Note: the PDK is modified. The flow below ran on IHP SG13G2 with a modified .lib file, in which the cells' delays, pin capacitances and power were randomly rescaled. The results are therefore not those of the original IHP SG13G2. The other PDK files (.lef, .gds, wire RC) are unchanged.

File: src/rtl/mesh_term_tx_if.sv
// mesh_term_tx_if -- host/router bundle for the mesh terminal transmit buffer.
//
// Host side : push_i, row_i, col_i, mode_i, bcast_i, payload_i in; full_o out.
// Router side: pndng_o, data_out_o out; popin_i in.
// Status    : count_o (occupancy), ovf_o (sticky overflow), drop_cnt_o.
//
// The slave modport is the buffer itself; the master modport is whatever
// drives pushes and pops (host plus router terminal, or a testbench).
interface mesh_term_tx_if #(
    parameter int PAKG_SIZE  = 32,
    parameter int FIFO_DEPTH = 16
);
    localparam int CNT_W = $clog2(FIFO_DEPTH + 1);

    logic                   push_i;
    logic [3:0]             row_i;
    logic [3:0]             col_i;
    logic                   mode_i;
    logic                   bcast_i;
    logic [PAKG_SIZE-18:0]  payload_i;
    logic                   full_o;
    logic                   pndng_o;
    logic [PAKG_SIZE-1:0]   data_out_o;
    logic                   popin_i;
    logic [CNT_W-1:0]       count_o;
    logic                   ovf_o;
    logic [7:0]             drop_cnt_o;

    modport slave (
        input  push_i, row_i, col_i, mode_i, bcast_i, payload_i, popin_i,
        output full_o, pndng_o, data_out_o, count_o, ovf_o, drop_cnt_o
    );

    modport master (
        output push_i, row_i, col_i, mode_i, bcast_i, payload_i, popin_i,
        input  full_o, pndng_o, data_out_o, count_o, ovf_o, drop_cnt_o
    );
endinterface

File: src/rtl/mesh_term_tx.sv
// mesh_term_tx -- transmit buffer between a host and a mesh router terminal.
//
// Formats host requests into packets and queues them in a first-word-fall-
// through buffer feeding the router's terminal input.
//
// Packet layout (MSB first):
//   next-jump [P-1:P-8]  (BDCST on broadcast, else 0)
//   row       [P-9:P-12]
//   column    [P-13:P-16]
//   mode      [P-17]
//   payload   [P-18:0]
//
// Ports:
//   clk_i  : single clock, rising edge.
//   rst_i  : asynchronous, active-low reset.
//   bus    : mesh_term_tx_if.slave -- host push side, router pop side, status.
//
// Pushes addressed outside the mesh, or arriving while full with no pop in
// the same cycle, are dropped and counted (saturating at 255). Only a full-
// buffer drop sets the sticky overflow flag.
module mesh_term_tx #(
    parameter int         PAKG_SIZE  = 32,
    parameter int         FIFO_DEPTH = 16,
    parameter int         ROWS       = 4,
    parameter int         COLUMNS    = 4,
    parameter logic [7:0] BDCST      = 8'hFF
) (
    input  logic           clk_i,
    input  logic           rst_i,
    mesh_term_tx_if.slave  bus
);
    localparam int CNT_W = $clog2(FIFO_DEPTH + 1);
    localparam int PTR_W = $clog2(FIFO_DEPTH);

    // Highest legal row/column index; kept 5 bits wide so ROWS+1 up to 31 fits.
    localparam logic [4:0] ROW_LIM = 5'(ROWS + 1);
    localparam logic [4:0] COL_LIM = 5'(COLUMNS + 1);

    // ---------------------------------------------------------------------
    // State
    // ---------------------------------------------------------------------
    logic [PAKG_SIZE-1:0] mem_q [FIFO_DEPTH];
    logic [PTR_W-1:0]     wr_ptr_q, wr_ptr_d;
    logic [PTR_W-1:0]     rd_ptr_q, rd_ptr_d;
    logic [CNT_W-1:0]     count_q,  count_d;
    logic                 ovf_q,    ovf_d;
    logic [7:0]           drop_q,   drop_d;

    // ---------------------------------------------------------------------
    // Request decode
    // ---------------------------------------------------------------------
    logic                 addr_ok;
    logic                 full;
    logic                 pending;
    logic                 pop_fire;
    logic                 push_acc;
    logic                 push_drop;
    logic [PAKG_SIZE-1:0] pkt;

    assign addr_ok  = ({1'b0, bus.row_i} <= ROW_LIM) && ({1'b0, bus.col_i} <= COL_LIM);
    assign full     = (count_q == CNT_W'(FIFO_DEPTH));
    assign pending  = (count_q != '0);

    // A pop with nothing pending is ignored outright.
    assign pop_fire = bus.popin_i && pending;

    // A same-cycle pop frees the slot, so a full buffer can still accept.
    assign push_acc  = bus.push_i && addr_ok && (!full || pop_fire);
    assign push_drop = bus.push_i && !push_acc;

    assign pkt = {(bus.bcast_i ? BDCST : 8'h00),
                  bus.row_i, bus.col_i, bus.mode_i, bus.payload_i};

    // ---------------------------------------------------------------------
    // Next-state logic
    // ---------------------------------------------------------------------
    always_comb begin
        // NOTE: every variable gets a default first so no path leaves it
        // unassigned -- that is what keeps a combinational block latch-free.
        wr_ptr_d = wr_ptr_q;
        rd_ptr_d = rd_ptr_q;
        count_d  = count_q;
        ovf_d    = ovf_q;
        drop_d   = drop_q;

        // Pointers wrap naturally since FIFO_DEPTH is a power of two.
        if (push_acc) wr_ptr_d = wr_ptr_q + PTR_W'(1);
        if (pop_fire) rd_ptr_d = rd_ptr_q + PTR_W'(1);

        unique case ({push_acc, pop_fire})
            2'b10:   count_d = count_q + CNT_W'(1);
            2'b01:   count_d = count_q - CNT_W'(1);
            default: count_d = count_q;
        endcase

        if (push_drop && drop_q != 8'hFF) drop_d = drop_q + 8'd1;

        // Out-of-mesh drops are bad addressing, not congestion: no overflow.
        if (push_drop && addr_ok) ovf_d = 1'b1;
    end

    // ---------------------------------------------------------------------
    // Registers
    // ---------------------------------------------------------------------
    always_ff @(posedge clk_i or negedge rst_i) begin
        if (!rst_i) begin
            wr_ptr_q <= '0;
            rd_ptr_q <= '0;
            count_q  <= '0;
            ovf_q    <= 1'b0;
            drop_q   <= 8'h00;
        end else begin
            // NOTE: sequential state uses non-blocking assignments so every
            // register samples its pre-edge value regardless of statement order.
            wr_ptr_q <= wr_ptr_d;
            rd_ptr_q <= rd_ptr_d;
            count_q  <= count_d;
            ovf_q    <= ovf_d;
            drop_q   <= drop_d;
        end
    end

    // NOTE: the storage array is deliberately left out of reset; the count
    // gates every read, so stale contents are never visible and the array
    // can map onto plain RAM/flops without a reset network.
    always_ff @(posedge clk_i) begin
        if (push_acc) mem_q[wr_ptr_q] <= pkt;
    end

    // ---------------------------------------------------------------------
    // Outputs
    // ---------------------------------------------------------------------
    // Head entry falls through from registered storage; forced to zero when
    // empty so the router never sees stale data (and reset clears it at once).
    assign bus.data_out_o = pending ? mem_q[rd_ptr_q] : '0;
    assign bus.pndng_o    = pending;
    assign bus.full_o     = full;
    assign bus.count_o    = count_q;
    assign bus.ovf_o      = ovf_q;
    assign bus.drop_cnt_o = drop_q;

endmodule

File: src/flat_wrapper.sv
// flat-port wrapper written by rule: the top's interface ports become plain ports
module mesh_term_tx_flat 
#(
    parameter int         PAKG_SIZE  = 32,
    parameter int         FIFO_DEPTH = 16,
    parameter int         ROWS       = 4,
    parameter int         COLUMNS    = 4,
    parameter logic [7:0] BDCST      = 8'hFF
)
  (clk_i, rst_i, bus_push_i, bus_row_i, bus_col_i, bus_mode_i, bus_bcast_i, bus_payload_i, bus_popin_i, bus_full_o, bus_pndng_o, bus_data_out_o, bus_count_o, bus_ovf_o, bus_drop_cnt_o);
  mesh_term_tx_if #(.PAKG_SIZE(PAKG_SIZE), .FIFO_DEPTH(FIFO_DEPTH)) bus_i ();
  input  logic clk_i;
  input  logic rst_i;
  input wire logic [$bits(bus_i.push_i)-1:0] bus_push_i;
  input wire logic [$bits(bus_i.row_i)-1:0] bus_row_i;
  input wire logic [$bits(bus_i.col_i)-1:0] bus_col_i;
  input wire logic [$bits(bus_i.mode_i)-1:0] bus_mode_i;
  input wire logic [$bits(bus_i.bcast_i)-1:0] bus_bcast_i;
  input wire logic [$bits(bus_i.payload_i)-1:0] bus_payload_i;
  input wire logic [$bits(bus_i.popin_i)-1:0] bus_popin_i;
  output wire logic [$bits(bus_i.full_o)-1:0] bus_full_o;
  output wire logic [$bits(bus_i.pndng_o)-1:0] bus_pndng_o;
  output wire logic [$bits(bus_i.data_out_o)-1:0] bus_data_out_o;
  output wire logic [$bits(bus_i.count_o)-1:0] bus_count_o;
  output wire logic [$bits(bus_i.ovf_o)-1:0] bus_ovf_o;
  output wire logic [$bits(bus_i.drop_cnt_o)-1:0] bus_drop_cnt_o;
  assign bus_i.push_i = bus_push_i;
  assign bus_i.row_i = bus_row_i;
  assign bus_i.col_i = bus_col_i;
  assign bus_i.mode_i = bus_mode_i;
  assign bus_i.bcast_i = bus_bcast_i;
  assign bus_i.payload_i = bus_payload_i;
  assign bus_i.popin_i = bus_popin_i;
  assign bus_full_o = bus_i.full_o;
  assign bus_pndng_o = bus_i.pndng_o;
  assign bus_data_out_o = bus_i.data_out_o;
  assign bus_count_o = bus_i.count_o;
  assign bus_ovf_o = bus_i.ovf_o;
  assign bus_drop_cnt_o = bus_i.drop_cnt_o;
  mesh_term_tx #(.PAKG_SIZE(PAKG_SIZE), .FIFO_DEPTH(FIFO_DEPTH), .ROWS(ROWS), .COLUMNS(COLUMNS), .BDCST(BDCST)) u_core (.clk_i(clk_i), .rst_i(rst_i), .bus(bus_i));
endmodule
File: config.mk
export PLATFORM = ihp-sg13g2
export DESIGN_NAME = mesh_term_tx_flat
export DESIGN_NICKNAME = d
export VERILOG_FILES = /design/src/rtl/mesh_term_tx_if.sv /design/src/rtl/mesh_term_tx.sv /design/src/flat_wrapper.sv
export SDC_FILE = /design/constraint.sdc
export NUM_CORES = 1
export LEC_CHECK = 0
export BUFFER_PORTS_ARGS = -buffer_cell sg13g2_buf_2
export CAP_MARGIN = 20
export CELL_PAD_IN_SITES_DETAIL_PLACEMENT = 1
export CELL_PAD_IN_SITES_GLOBAL_PLACEMENT = 1
export CORE_MARGIN = 20
export CORE_UTILIZATION = 55
export CTS_BUF_LIST = sg13g2_buf_2
export DETAILED_ROUTE_END_ITERATION = 8
export GPL_ROUTABILITY_DRIVEN = 0
export GPL_TIMING_DRIVEN = 0
export LIB_FILES = /design/modified/sg13g2_stdcell_typ_1p20V_25C.lib
export PLACE_DENSITY = 0.9
export SLEW_MARGIN = 5
export SYNTH_ARGS = -nofsm -noshare
export SYNTH_HDL_FRONTEND = slang
export SYNTH_SLANG_ARGS = --single-unit
File: constraint.sdc
create_clock -name clk_i -period 1.5 [get_ports clk_i]
set_input_delay 0.075 -clock clk_i [delete_from_list [all_inputs] [get_ports clk_i]]
set_output_delay 0.075 -clock clk_i [all_outputs]
set_load 0.005 [all_outputs]
File: ihp-sg13g2_excerpts/config.mk
# Excerpt of ihp-sg13g2/config.mk
# The design's config.mk overrides what is set with ?=.
export DONT_USE_CELLS += \
sg13g2_lgcp_1 \
sg13g2_sighold \
sg13g2_slgcp_1 \
sg13g2_dfrbp_2
export IO_PLACER_V ?= Metal2
export IO_PLACER_H ?= Metal3
export CORE_MARGIN ?= 17.5
export PLACE_DENSITY ?= 0.65
export MIN_ROUTING_LAYER    ?= Metal2
export MAX_ROUTING_LAYER    ?= Metal5
File: ihp-sg13g2_excerpts/tech.lef
# Excerpt of ihp-sg13g2/lef/sg13g2_tech.lef
LAYER Metal2
  TYPE ROUTING ;
  DIRECTION VERTICAL ;
  PITCH 0.48 ;
  WIDTH 0.20 ;
END Metal2
LAYER Metal3
  TYPE ROUTING ;
  DIRECTION HORIZONTAL ;
  PITCH 0.42 ;
  WIDTH 0.20 ;
END Metal3
LAYER Metal4
  TYPE ROUTING ;
  DIRECTION VERTICAL ;
  PITCH 0.48 ;
  WIDTH 0.20 ;
END Metal4
LAYER Metal5
  TYPE ROUTING ;
  DIRECTION HORIZONTAL ;
  PITCH 0.42 ;
  WIDTH 0.20 ;
END Metal5
# Excerpt of ihp-sg13g2/lef/sg13g2_stdcell.lef
SITE CoreSite
  CLASS CORE ;
  SIZE 0.48 BY 3.78 ;
END CoreSite
File: ihp-sg13g2_excerpts/setRC.tcl
# Excerpt of ihp-sg13g2/setRC.tcl
# kohm/um and pF/um, for estimates until the routed wires are extracted.
set_layer_rc -layer Metal2 -resistance 2.53519E-03 -capacitance 1.69121E-04
set_layer_rc -layer Metal3 -resistance 1.54329E-03 -capacitance 1.82832E-04
set_layer_rc -layer Metal4 -resistance 6.31424E-04 -capacitance 1.66454E-04
set_layer_rc -layer Metal5 -resistance 6.84051E-04 -capacitance 8.57431E-05
set_wire_rc -signal -resistance 2.07259E-03 -capacitance 1.73072E-04
set_wire_rc -clock -resistance 2.48603E-03 -capacitance 1.44812E-04
File: ihp-sg13g2_excerpts/modified/cells.lib
/* Modified .lib (not the original IHP SG13G2 values) */
/* An excerpt, not the whole library; the values are the modified ones that the flow read. It holds,
   for a selection of cell families, the type with the most total area after synthesis. Some cells
   of the worst setup path after layout are included. Some of that path's arcs have their delay
   table, with only the index points near the path's slews and loads. Where several tables fit an
   arc's edges, the slowest sets its delay; tables that set no delay on this path are left out.
   Further tables are examples, with their first few index points only. Other cells, attributes and
   tables are omitted. */
/* /design/modified/sg13g2_stdcell_typ_1p20V_25C.lib (modified) */
library (sg13g2_stdcell_typ_1p20V_25C) {
  delay_model : table_lookup;
  capacitive_load_unit (1,pf);
  leakage_power_unit : "1pW";
  time_unit : "1ns";
  voltage_unit : "1V";
  nom_voltage : 1.2;
  power_lut_template (POWER_7x7ds1) {
    variable_1 : input_transition_time;
    variable_2 : total_output_net_capacitance;
  }
  lu_table_template (TIMING_DELAY_7x7ds1) {
    variable_1 : input_net_transition;
    variable_2 : total_output_net_capacitance;
  }
  power_lut_template (passive_POWER_7x1ds1) {
    variable_1 : input_transition_time;
  }
  cell (sg13g2_a21oi_1) {
    area : 9.072;
    cell_leakage_power : 74.41;
    pin (Y) {
      direction : "output";
      function : "!((A1*A2)+B1)";
      timing () {
        related_pin : "A1";
        timing_sense : negative_unate;
        timing_type : combinational;
        cell_rise (TIMING_DELAY_7x7ds1) {
          index_1 ("0.0186, 0.0966");
          index_2 ("0.001, 0.0234, 0.039");
          values ( \
            "0.0492557, 0.187638, 0.282173", \
            "0.0762802, 0.22172, 0.3167" \
          );
        }
      }
    }
    pin (A1) {
      direction : "input";
      capacitance : 0.00283308;
    }
    pin (A2) {
      direction : "input";
      capacitance : 0.00286652;
    }
    pin (B1) {
      direction : "input";
      capacitance : 0.00270559;
    }
  }
  cell (sg13g2_and2_1) {
    area : 9.072;
    cell_leakage_power : 132.106;
    pin (X) {
      direction : "output";
      function : "(A*B)";
      timing () {
        related_pin : "A";
        timing_sense : positive_unate;
        timing_type : combinational;
        cell_rise (TIMING_DELAY_7x7ds1) {
          index_1 ("0.0186, 0.0966");
          index_2 ("0.001, 0.0234, 0.039");
          values ( \
            "0.0464082, 0.0945574, 0.125149", \
            "0.068941, 0.117772, 0.14831" \
          );
        }
      }
    }
    pin (A) {
      direction : "input";
      capacitance : 0.00274596;
    }
    pin (B) {
      direction : "input";
      capacitance : 0.00273901;
    }
  }
  cell (sg13g2_buf_16) {
    area : 45.36;
    cell_leakage_power : 928.211;
    pin (X) {
      direction : "output";
      function : "A";
      timing () {
        related_pin : "A";
        timing_sense : positive_unate;
        timing_type : combinational;
        cell_fall (TIMING_DELAY_7x7ds1) {
          index_1 ("0.0186, 0.0966");
          index_2 ("0.001, 0.3744");
          values ( \
            "0.0555482, 0.114013", \
            "0.0881382, 0.147741" \
          );
        }
      }
      internal_power () {
        related_pin : "A";
        rise_power (POWER_7x7ds1) {
          index_1 ("0.0186, 0.0966");
          index_2 ("0.001, 0.3744");
          values ( \
            "0.0849671, 0.0945543", \
            "0.083631, 0.0902854" \
          );
        }
      }
    }
    pin (A) {
      direction : "input";
      capacitance : 0.0121054;
    }
  }
  cell (sg13g2_dfrbpq_1) {
    area : 48.9888;
    cell_leakage_power : 439.044;
    pin (Q) {
      direction : "output";
      function : "IQ";
      timing () {
        related_pin : "CLK";
        timing_sense : non_unate;
        timing_type : rising_edge;
        cell_fall (TIMING_DELAY_7x7ds1) {
          index_1 ("0.0186, 0.0966");
          index_2 ("0.001, 0.0234, 0.039");
          values ( \
            "0.145028, 0.196571, 0.229107", \
            "0.18038, 0.232042, 0.264707" \
          );
        }
      }
    }
    pin (CLK) {
      direction : "input";
      capacitance : 0.00268659;
      internal_power () {
        rise_power (passive_POWER_7x1ds1) {
          index_1 ("0.0186, 0.0966, 0.174");
          values ( \
            "0.0141399, 0.0136454, 0.0136792" \
          );
        }
      }
    }
    pin (D) {
      direction : "input";
      capacitance : 0.00137703;
    }
    pin (RESET_B) {
      direction : "input";
      capacitance : 0.00493406;
    }
    ff (IQ,IQN) {
      clear : "RESET_B'";
      clocked_on : "CLK";
      next_state : "D";
    }
  }
  cell (sg13g2_inv_1) {
    area : 5.4432;
    cell_leakage_power : 44.1022;
    pin (Y) {
      direction : "output";
      function : "!(A)";
      timing () {
        related_pin : "A";
        timing_sense : negative_unate;
        timing_type : combinational;
        cell_rise (TIMING_DELAY_7x7ds1) {
          index_1 ("0.0186, 0.0966, 0.174");
          index_2 ("0.001, 0.0234, 0.039");
          values ( \
            "0.0230325, 0.0950845, 0.143513", \
            "0.0446134, 0.142664, 0.193023", \
            "0.0553944, 0.180354, 0.236585" \
          );
        }
      }
    }
    pin (A) {
      direction : "input";
      capacitance : 0.00220794;
    }
  }
  cell (sg13g2_mux2_1) {
    area : 18.144;
    cell_leakage_power : 142.877;
    pin (X) {
      direction : "output";
      function : "(!S*A0)+(S*A1)";
      timing () {
        related_pin : "A0";
        timing_sense : positive_unate;
        timing_type : combinational;
        cell_rise (TIMING_DELAY_7x7ds1) {
          index_1 ("0.0186, 0.0966");
          index_2 ("0.001, 0.0234");
          values ( \
            "0.0567666, 0.107509", \
            "0.0822841, 0.133266" \
          );
        }
      }
      internal_power () {
        related_pin : "S";
        rise_power (POWER_7x7ds1) {
          index_1 ("0.0186, 0.0966");
          index_2 ("0.001, 0.0234");
          values ( \
            "0.0129798, 0.013524", \
            "0.0128492, 0.0133658" \
          );
        }
      }
    }
    pin (A0) {
      direction : "input";
      capacitance : 0.00247469;
    }
    pin (A1) {
      direction : "input";
      capacitance : 0.0025673;
    }
    pin (S) {
      direction : "input";
      capacitance : 0.00449478;
    }
  }
  cell (sg13g2_mux4_1) {
    area : 38.1024;
    pin (X) {
      direction : "output";
      function : "(A0*(!S0*!S1))+(A1*(S0*!S1))+(A2*(!S0*S1))+(A3*(S0*S1))";
      timing () {
        related_pin : "S1";
        timing_sense : negative_unate;
        timing_type : combinational;
        when : "(A1 * !A3 * S0)";
        cell_rise (TIMING_DELAY_7x7ds1) {
          index_1 ("0.0186, 0.0966");
          index_2 ("0.001, 0.0234");
          values ( \
            "0.0695184, 0.12703", \
            "0.0939838, 0.151063" \
          );
        }
      }
    }
    pin (A0) {
      direction : "input";
      capacitance : 0.00247634;
    }
    pin (A1) {
      direction : "input";
      capacitance : 0.00245617;
    }
    pin (A2) {
      direction : "input";
      capacitance : 0.00247513;
    }
    pin (A3) {
      direction : "input";
      capacitance : 0.0025301;
    }
    pin (S0) {
      direction : "input";
      capacitance : 0.00734141;
    }
    pin (S1) {
      direction : "input";
      capacitance : 0.00446606;
    }
  }
  cell (sg13g2_nand2_1) {
    area : 7.2576;
    cell_leakage_power : 56.0595;
    pin (Y) {
      direction : "output";
      function : "!(A*B)";
    }
    pin (A) {
      direction : "input";
      capacitance : 0.00225103;
    }
    pin (B) {
      direction : "input";
      capacitance : 0.00232293;
    }
  }
  cell (sg13g2_nand2_2) {
    area : 10.8864;
    pin (Y) {
      direction : "output";
      function : "!(A*B)";
      timing () {
        related_pin : "A";
        timing_sense : negative_unate;
        timing_type : combinational;
        cell_fall (TIMING_DELAY_7x7ds1) {
          index_1 ("0.0186, 0.0966, 0.174");
          index_2 ("0.001, 0.0468");
          values ( \
            "0.0319228, 0.14776", \
            "0.0559638, 0.195368", \
            "0.0695283, 0.236719" \
          );
        }
      }
    }
    pin (A) {
      direction : "input";
      capacitance : 0.00436146;
    }
    pin (B) {
      direction : "input";
      capacitance : 0.00445624;
    }
  }
  cell (sg13g2_nor2b_1) {
    area : 9.072;
    cell_leakage_power : 82.0625;
    pin (Y) {
      direction : "output";
      function : "!(A+!B_N)";
      timing () {
        related_pin : "A";
        timing_sense : negative_unate;
        timing_type : combinational;
        cell_rise (TIMING_DELAY_7x7ds1) {
          index_1 ("0.0186, 0.0966");
          index_2 ("0.001, 0.0234, 0.039");
          values ( \
            "0.038501, 0.183216, 0.281499", \
            "0.063497, 0.221662, 0.320071" \
          );
        }
      }
    }
    pin (A) {
      direction : "input";
      capacitance : 0.00289425;
    }
    pin (B_N) {
      direction : "input";
      capacitance : 0.00224327;
    }
  }
  cell (sg13g2_o21ai_1) {
    area : 9.072;
    cell_leakage_power : 116.509;
    pin (Y) {
      direction : "output";
      function : "!((A1+A2)*B1)";
      timing () {
        related_pin : "B1";
        timing_sense : negative_unate;
        timing_type : combinational;
        when : "(!A1 * A2)";
        cell_rise (TIMING_DELAY_7x7ds1) {
          index_1 ("0.0186, 0.0966, 0.174");
          index_2 ("0.001, 0.0234");
          values ( \
            "0.0317157, 0.125674", \
            "0.0604903, 0.17818", \
            "0.0756399, 0.221974" \
          );
        }
      }
    }
    pin (A1) {
      direction : "input";
      capacitance : 0.00360756;
    }
    pin (A2) {
      direction : "input";
      capacitance : 0.00357444;
    }
    pin (B1) {
      direction : "input";
      capacitance : 0.0034343;
    }
  }
  cell (sg13g2_or4_2) {
    area : 16.3296;
    cell_leakage_power : 125.863;
    pin (X) {
      direction : "output";
      function : "(A+B+C+D)";
      timing () {
        related_pin : "A";
        timing_sense : positive_unate;
        timing_type : combinational;
        cell_rise (TIMING_DELAY_7x7ds1) {
          index_1 ("0.0186, 0.0966, 0.174");
          index_2 ("0.001, 0.0468, 0.078");
          values ( \
            "0.101807, 0.200871, 0.258978", \
            "0.16126, 0.260652, 0.31871", \
            "0.204539, 0.306291, 0.363973" \
          );
        }
      }
    }
    pin (A) {
      direction : "input";
      capacitance : 0.00228545;
    }
    pin (B) {
      direction : "input";
      capacitance : 0.00222067;
    }
    pin (C) {
      direction : "input";
      capacitance : 0.00219251;
    }
    pin (D) {
      direction : "input";
      capacitance : 0.00211647;
    }
  }
  cell (sg13g2_tiehi) {
    area : 7.2576;
    cell_leakage_power : 33.6783;
    pin (L_HI) {
      direction : "output";
      function : "1";
    }
  }
  cell (sg13g2_xnor2_1) {
    area : 14.5152;
    cell_leakage_power : 192.819;
    pin (Y) {
      direction : "output";
      function : "!(A^B)";
      timing () {
        related_pin : "A";
        timing_sense : non_unate;
        timing_type : combinational;
        cell_rise (TIMING_DELAY_7x7ds1) {
          index_1 ("0.0186, 0.0966");
          index_2 ("0.001, 0.0234, 0.039");
          values ( \
            "0.0429729, 0.147268, 0.218314", \
            "0.0647309, 0.172681, 0.244014" \
          );
        }
      }
    }
    pin (A) {
      direction : "input";
      capacitance : 0.00562179;
    }
    pin (B) {
      direction : "input";
      capacitance : 0.00508831;
    }
  }
}
# results with the modified .lib
The excerpt's cells in the synthesized netlist

Instances and area:

| cell             | count | area (µm²) |
|---|---|---|
| dfrbpq_1         | 422   | 20673.3 |
| mux2_1           | 395   | 7166.9 |
| mux4_1           | 100   | 3810.2 |
| buf_16           | 21    | 952.6 |
| nor2b_1          | 38    | 344.7 |
| o21ai_1          | 31    | 281.2 |
| a21oi_1          | 29    | 263.1 |
| and2_1           | 29    | 263.1 |
| nand2_1          | 33    | 239.5 |
| xnor2_1          | 14    | 203.2 |
| or4_2            | 2     | 32.7 |
| inv_1            | 4     | 21.8 |
| nand2_2          | 2     | 21.8 |
| tiehi            | 1     | 7.3 |
| other types (14) | 194   | 2273.4 |
| total            | 1315  | 36554.7 |

Slew, load and delay along the final worst setup path

Extracted parasitics: loads include the wires, and delays are computed at the effective capacitance, not at the whole load.

Path type: register -> output
Launch clock arrival: 0.5211 ns

Arc by arc:

| cell     | pins     | transitions  | input wire delay (ns) | slew at the input (ns) | load (pF) | arc delay (ns) |
|---|---|---|---|---|---|---|
| dfrbpq_1 | CLK -> Q | rise -> fall | 0.0000                | 0.0480                 | 0.0084    | 0.1752 |
| buf_8    | A -> X   | fall -> fall | 0.0001                | 0.0324                 | 0.0658    | 0.0797 |
| buf_2    | A -> X   | fall -> fall | 0.0010                | 0.0349                 | 0.0157    | 0.0777 |
| buf_16   | A -> X   | fall -> fall | 0.0002                | 0.0320                 | 0.0601    | 0.0699 |
| buf_16   | A -> X   | fall -> fall | 0.0006                | 0.0237                 | 0.1190    | 0.0739 |
| buf_8    | A -> X   | fall -> fall | 0.0007                | 0.0331                 | 0.0471    | 0.0757 |
| buf_16   | A -> X   | fall -> fall | 0.0002                | 0.0284                 | 0.0609    | 0.0688 |
| mux4_1   | S1 -> X  | fall -> rise | 0.0014                | 0.0237                 | 0.0036    | 0.0778 |
| mux2_1   | A0 -> X  | rise -> rise | 0.0000                | 0.0269                 | 0.0101    | 0.0800 |
| nand2_2  | A -> Y   | rise -> fall | 0.0001                | 0.0411                 | 0.0149    | 0.0761 |
| o21ai_1  | B1 -> Y  | fall -> rise | 0.0003                | 0.0662                 | 0.0054    | 0.0706 |
| buf_4    | A -> X   | rise -> rise | 0.0000                | 0.1072                 | 0.0352    | 0.1274 |
| buf_2    | A -> X   | rise -> rise | 0.0007                | 0.0463                 | 0.0120    | 0.0758 |
| buf_2    | A -> X   | rise -> rise | 0.0002                | 0.0317                 | 0.0096    | 0.0665 |

Data arrival time: 1.7220 ns
Required time: 1.4250 ns
Slack: -0.2970 ns

# results with the modified .lib
==> flow_summary.ini <==
[global_route]
use_metal2_pct = 38.7
antenna_found_initial = 1
grt_pass1_wl_um = 137000
grt_max_degree = 17
grt_use_metal4_pct = 1.32
grt_use_total_pct = 14.1
grt_use_metal3_pct = 18.8
grt-ovfl-total = 0
grt_pass1_vias = 14800
grt.busiest_layer = Metal2

[final_layout]
nFillCells = 3407
drive_above_1_share_pct = 22.4
finalNetCount = 2164
syn_to_final_growth_pct = 24.8
utilization_pct = 70.0
diodes = 0
seqCellArea_um2 = 20700
multi_input_area_um2 = 13300

[power]
p_seq_share_pct = 52.9
power.switching_mw = 9.29
power_density_nw_per_um2 = 989
switching_share_pct = 20.6
comb_power_share_pct = 32.9
leakage_nw = 863
vdd_drop_max_mv = 8.58
intPower_mw = 35.8
clkPwrFrac_pct = 14.2

[sta]
slew_viol_final = 0
drv_fanout = 1
setup_viol = 35
setup_ws_ps = -297
worst_pin_slew_ps = 299
slew_headroom_pct = 88.1
hold_viol = 0
finalCriticalPeriod_ps = 1800
rsz0062_at_grt = true
max_freq_mhz = 556
fin_skew_ps = 60.8
period_share_pct = 120
fin_hold_ws_ps = 56.3

[place]
io_buffers = 51
dpl.hpwl_um = 59000

[floorplanning]
dieHeight_um = 298
taps = 0
row_count = 67
coreArea_um2 = 65200
start_util_pct = 56.1
io_pins = 77
die_area_um2 = 88700
die_w_um = 298

[cts]
cts_max_level = 5
insertion_delay_ps = 570
cts.sinks = 422
numCtsBuffers = 180
clockBufferDepth = 4
root_buffer = buf_2
clk_pin_slew_worst_paths_ps = 50
cts_tree = built

[setup_path]
worst_setup_path_end_kind = output port
path_class = flip-flop to output port
critical_path.max_fanout = 8
crit_path_cell_trace = buf_8 > buf_2 > buf_16 > buf_16 > buf_8 > buf_16 > mux4_1 > mux2_1 > nand2_2 > o21ai_1 > buf_4 > buf_2 > buf_2
critPathLaunchType = flip-flop
slowest_stage = dfrbpq_1
critical_path.max_stage_delay_ps = 180
cp.required_ps = 1420
worst_ep_arrival_time_ps = 1720

[drt]
wl_per_cell_um = 49.3
drt_wl_total_um = 108000
postRouteAntennaNets = 0
drc = 0
first_pass_iters = 5
vias_per_cell = 6.94
drtIter0Drc = 1496
vias = 15200

[status]
violations = fanout limit, setup timing
status = finished, violations left

[run]
max_cap_violations = 0

[synth]
synth-seq-cells = 422
yosysTopAreaCell = dfrbpq_1
synthFlopType = dfrbpq_1
syn_inst = 1315
synthDistinctLibCells = 28
yosysTopAreaCellShare_pct = 56.6
yosys-top-cells-area = dfrbpq_1 57%, mux2_1 20%, mux4_1 10%
synth_area_um2 = 36600
synth_warnings = 1
yosysSeqAreaShare_pct = 56.6
avgSynthCellArea_um2 = 27.8

[hold_path]
hp-class = input pin to flip-flop
-- routing by layer --
layer	part of all wire [%]	wire, um
Metal5	0.068	73
Metal4	10	10900
Metal3	36	38800
Metal2	54	58100
-- power by group through the flow --
stage          combinational (mW)  clock [mW]  sequential, mW
2_1_floorplan                8.37           0            23.6
3_3_place_gp                 10.4           0            23.8
3_5_place_dp                 11.0           0            23.9
4_1_cts                      13.2        5.77            23.7
5_1_grt                      15.3        6.79            23.9
6_report                     14.8        6.43            23.9
-- metrics by stage --
step / setup WS, ps / std cells / power, mW / cell area [um2] / TNS [ps]
floorplan: 316 / 1714 / 32.0 / 39500 / 0
finish: -297 / 2188 / 45.1 / 45600 / -6920
global placement: -161 / 1765 / 34.2 / 39900 / -1030
global route: -436 / 2188 / 46.0 / 45600 / -16750
CTS: -171 / 2154 / 42.7 / 44700 / -6780
detailed placement: -568 / 1862 / 34.9 / 40600 / -55100
-- cells in the final DEF, fill, tap and decap left out, drive strengths merged, types with 3 or more instances in the layout --
cell type    count
a21oi           29
and2            29
and3             4
and4             3
buf            562
dfrbpq         422
dlygate4sd3     29
inv             56
mux2           395
mux4           100
nand2           35
nand3           11
nand4           12
nor2             8
nor2b           38
o21ai           31
tiehi          400
xnor2           14
-- worst max-delay path, delay by kind of cell, from the launching register on --
kind	cells	cell delay [ps]
AND/OR/NAND/NOR	1	80
buffers and inverters	9	730
multiplexers	2	160
flip-flops	1	180
AO/OA/AOI/OAI	1	70
-- sequential cells by signal (all words and copies together) (netlist names) --
register	flops
u_core.bus.count_o	5
u_core.bus.drop_cnt_o	8
u_core.bus.ovf_o	1
u_core.rd_ptr_q	4
u_core.mem_q	400
u_core.wr_ptr_q	4
-- path summary, 6_finish.rpt --
kind / startpoint / end / slack, ps / depth (start not counted)
max reg2reg: u_core.bus.count_o[1] / u_core.bus.count_o[2] / -10 / 8
min: bus_row_i[1] / u_core.bus.ovf_o / 60 / 5
max: u_core.rd_ptr_q[0] / bus_data_out_o[25] / -300 / 13
min in group asynchronous: rst_i / u_core.bus.count_o[3] / 170 / 3
min reg2reg: u_core.mem_q[9][23] / u_core.mem_q[9][23] / 240 / 1
max in group asynchronous: rst_i / u_core.bus.drop_cnt_o[5] / 1050 / 4
-- logic make-up after synthesis --
kind of cell           after synthesis  synth area share (%)
AO/OA/AOI/OAI                       63                  1.60
XOR/XNOR                            16                 0.635
AND/OR/NAND/NOR                    145                  3.62
other                                1                0.0199
multiplexers                       495                  30.0
buffers and inverters              173                  7.54
flip-flops                         422                  56.6
-- Yosys cell counts (8+ instances only) --
library cell	number
o21ai_1	31
buf_8	38
xnor2_1	14
nand4_1	12
buf_1	83
dfrbpq_1	422
and2_1	29
nand3_1	11
nand2_1	33
nor2b_1	38
buf_2	20
mux2_1	395
mux4_1	100
buf_16	21
a21oi_1	29
nor2_1	8
-- area by class of cell --
cell class              instances  area share, %
clock buffers                 183           3.64
tie cells                     400           6.36
repair buffers                250           8.09
plain buffers                 158           6.68
inverters                       4         0.0477
multi-input cells             719           29.2
clock inverters                52          0.620
flip-flops and latches        422           45.3
-- timing repair --
action,in CTS,in global routing
setup buffers,36,40
gates resized for setup,258,103
hold endpoints to repair,208,2
pin swaps,19,29
setup endpoints to repair,266,293
cloned,0,0
hold buffers,29,1
No activity file was read; power rests on OpenSTA's default activity.
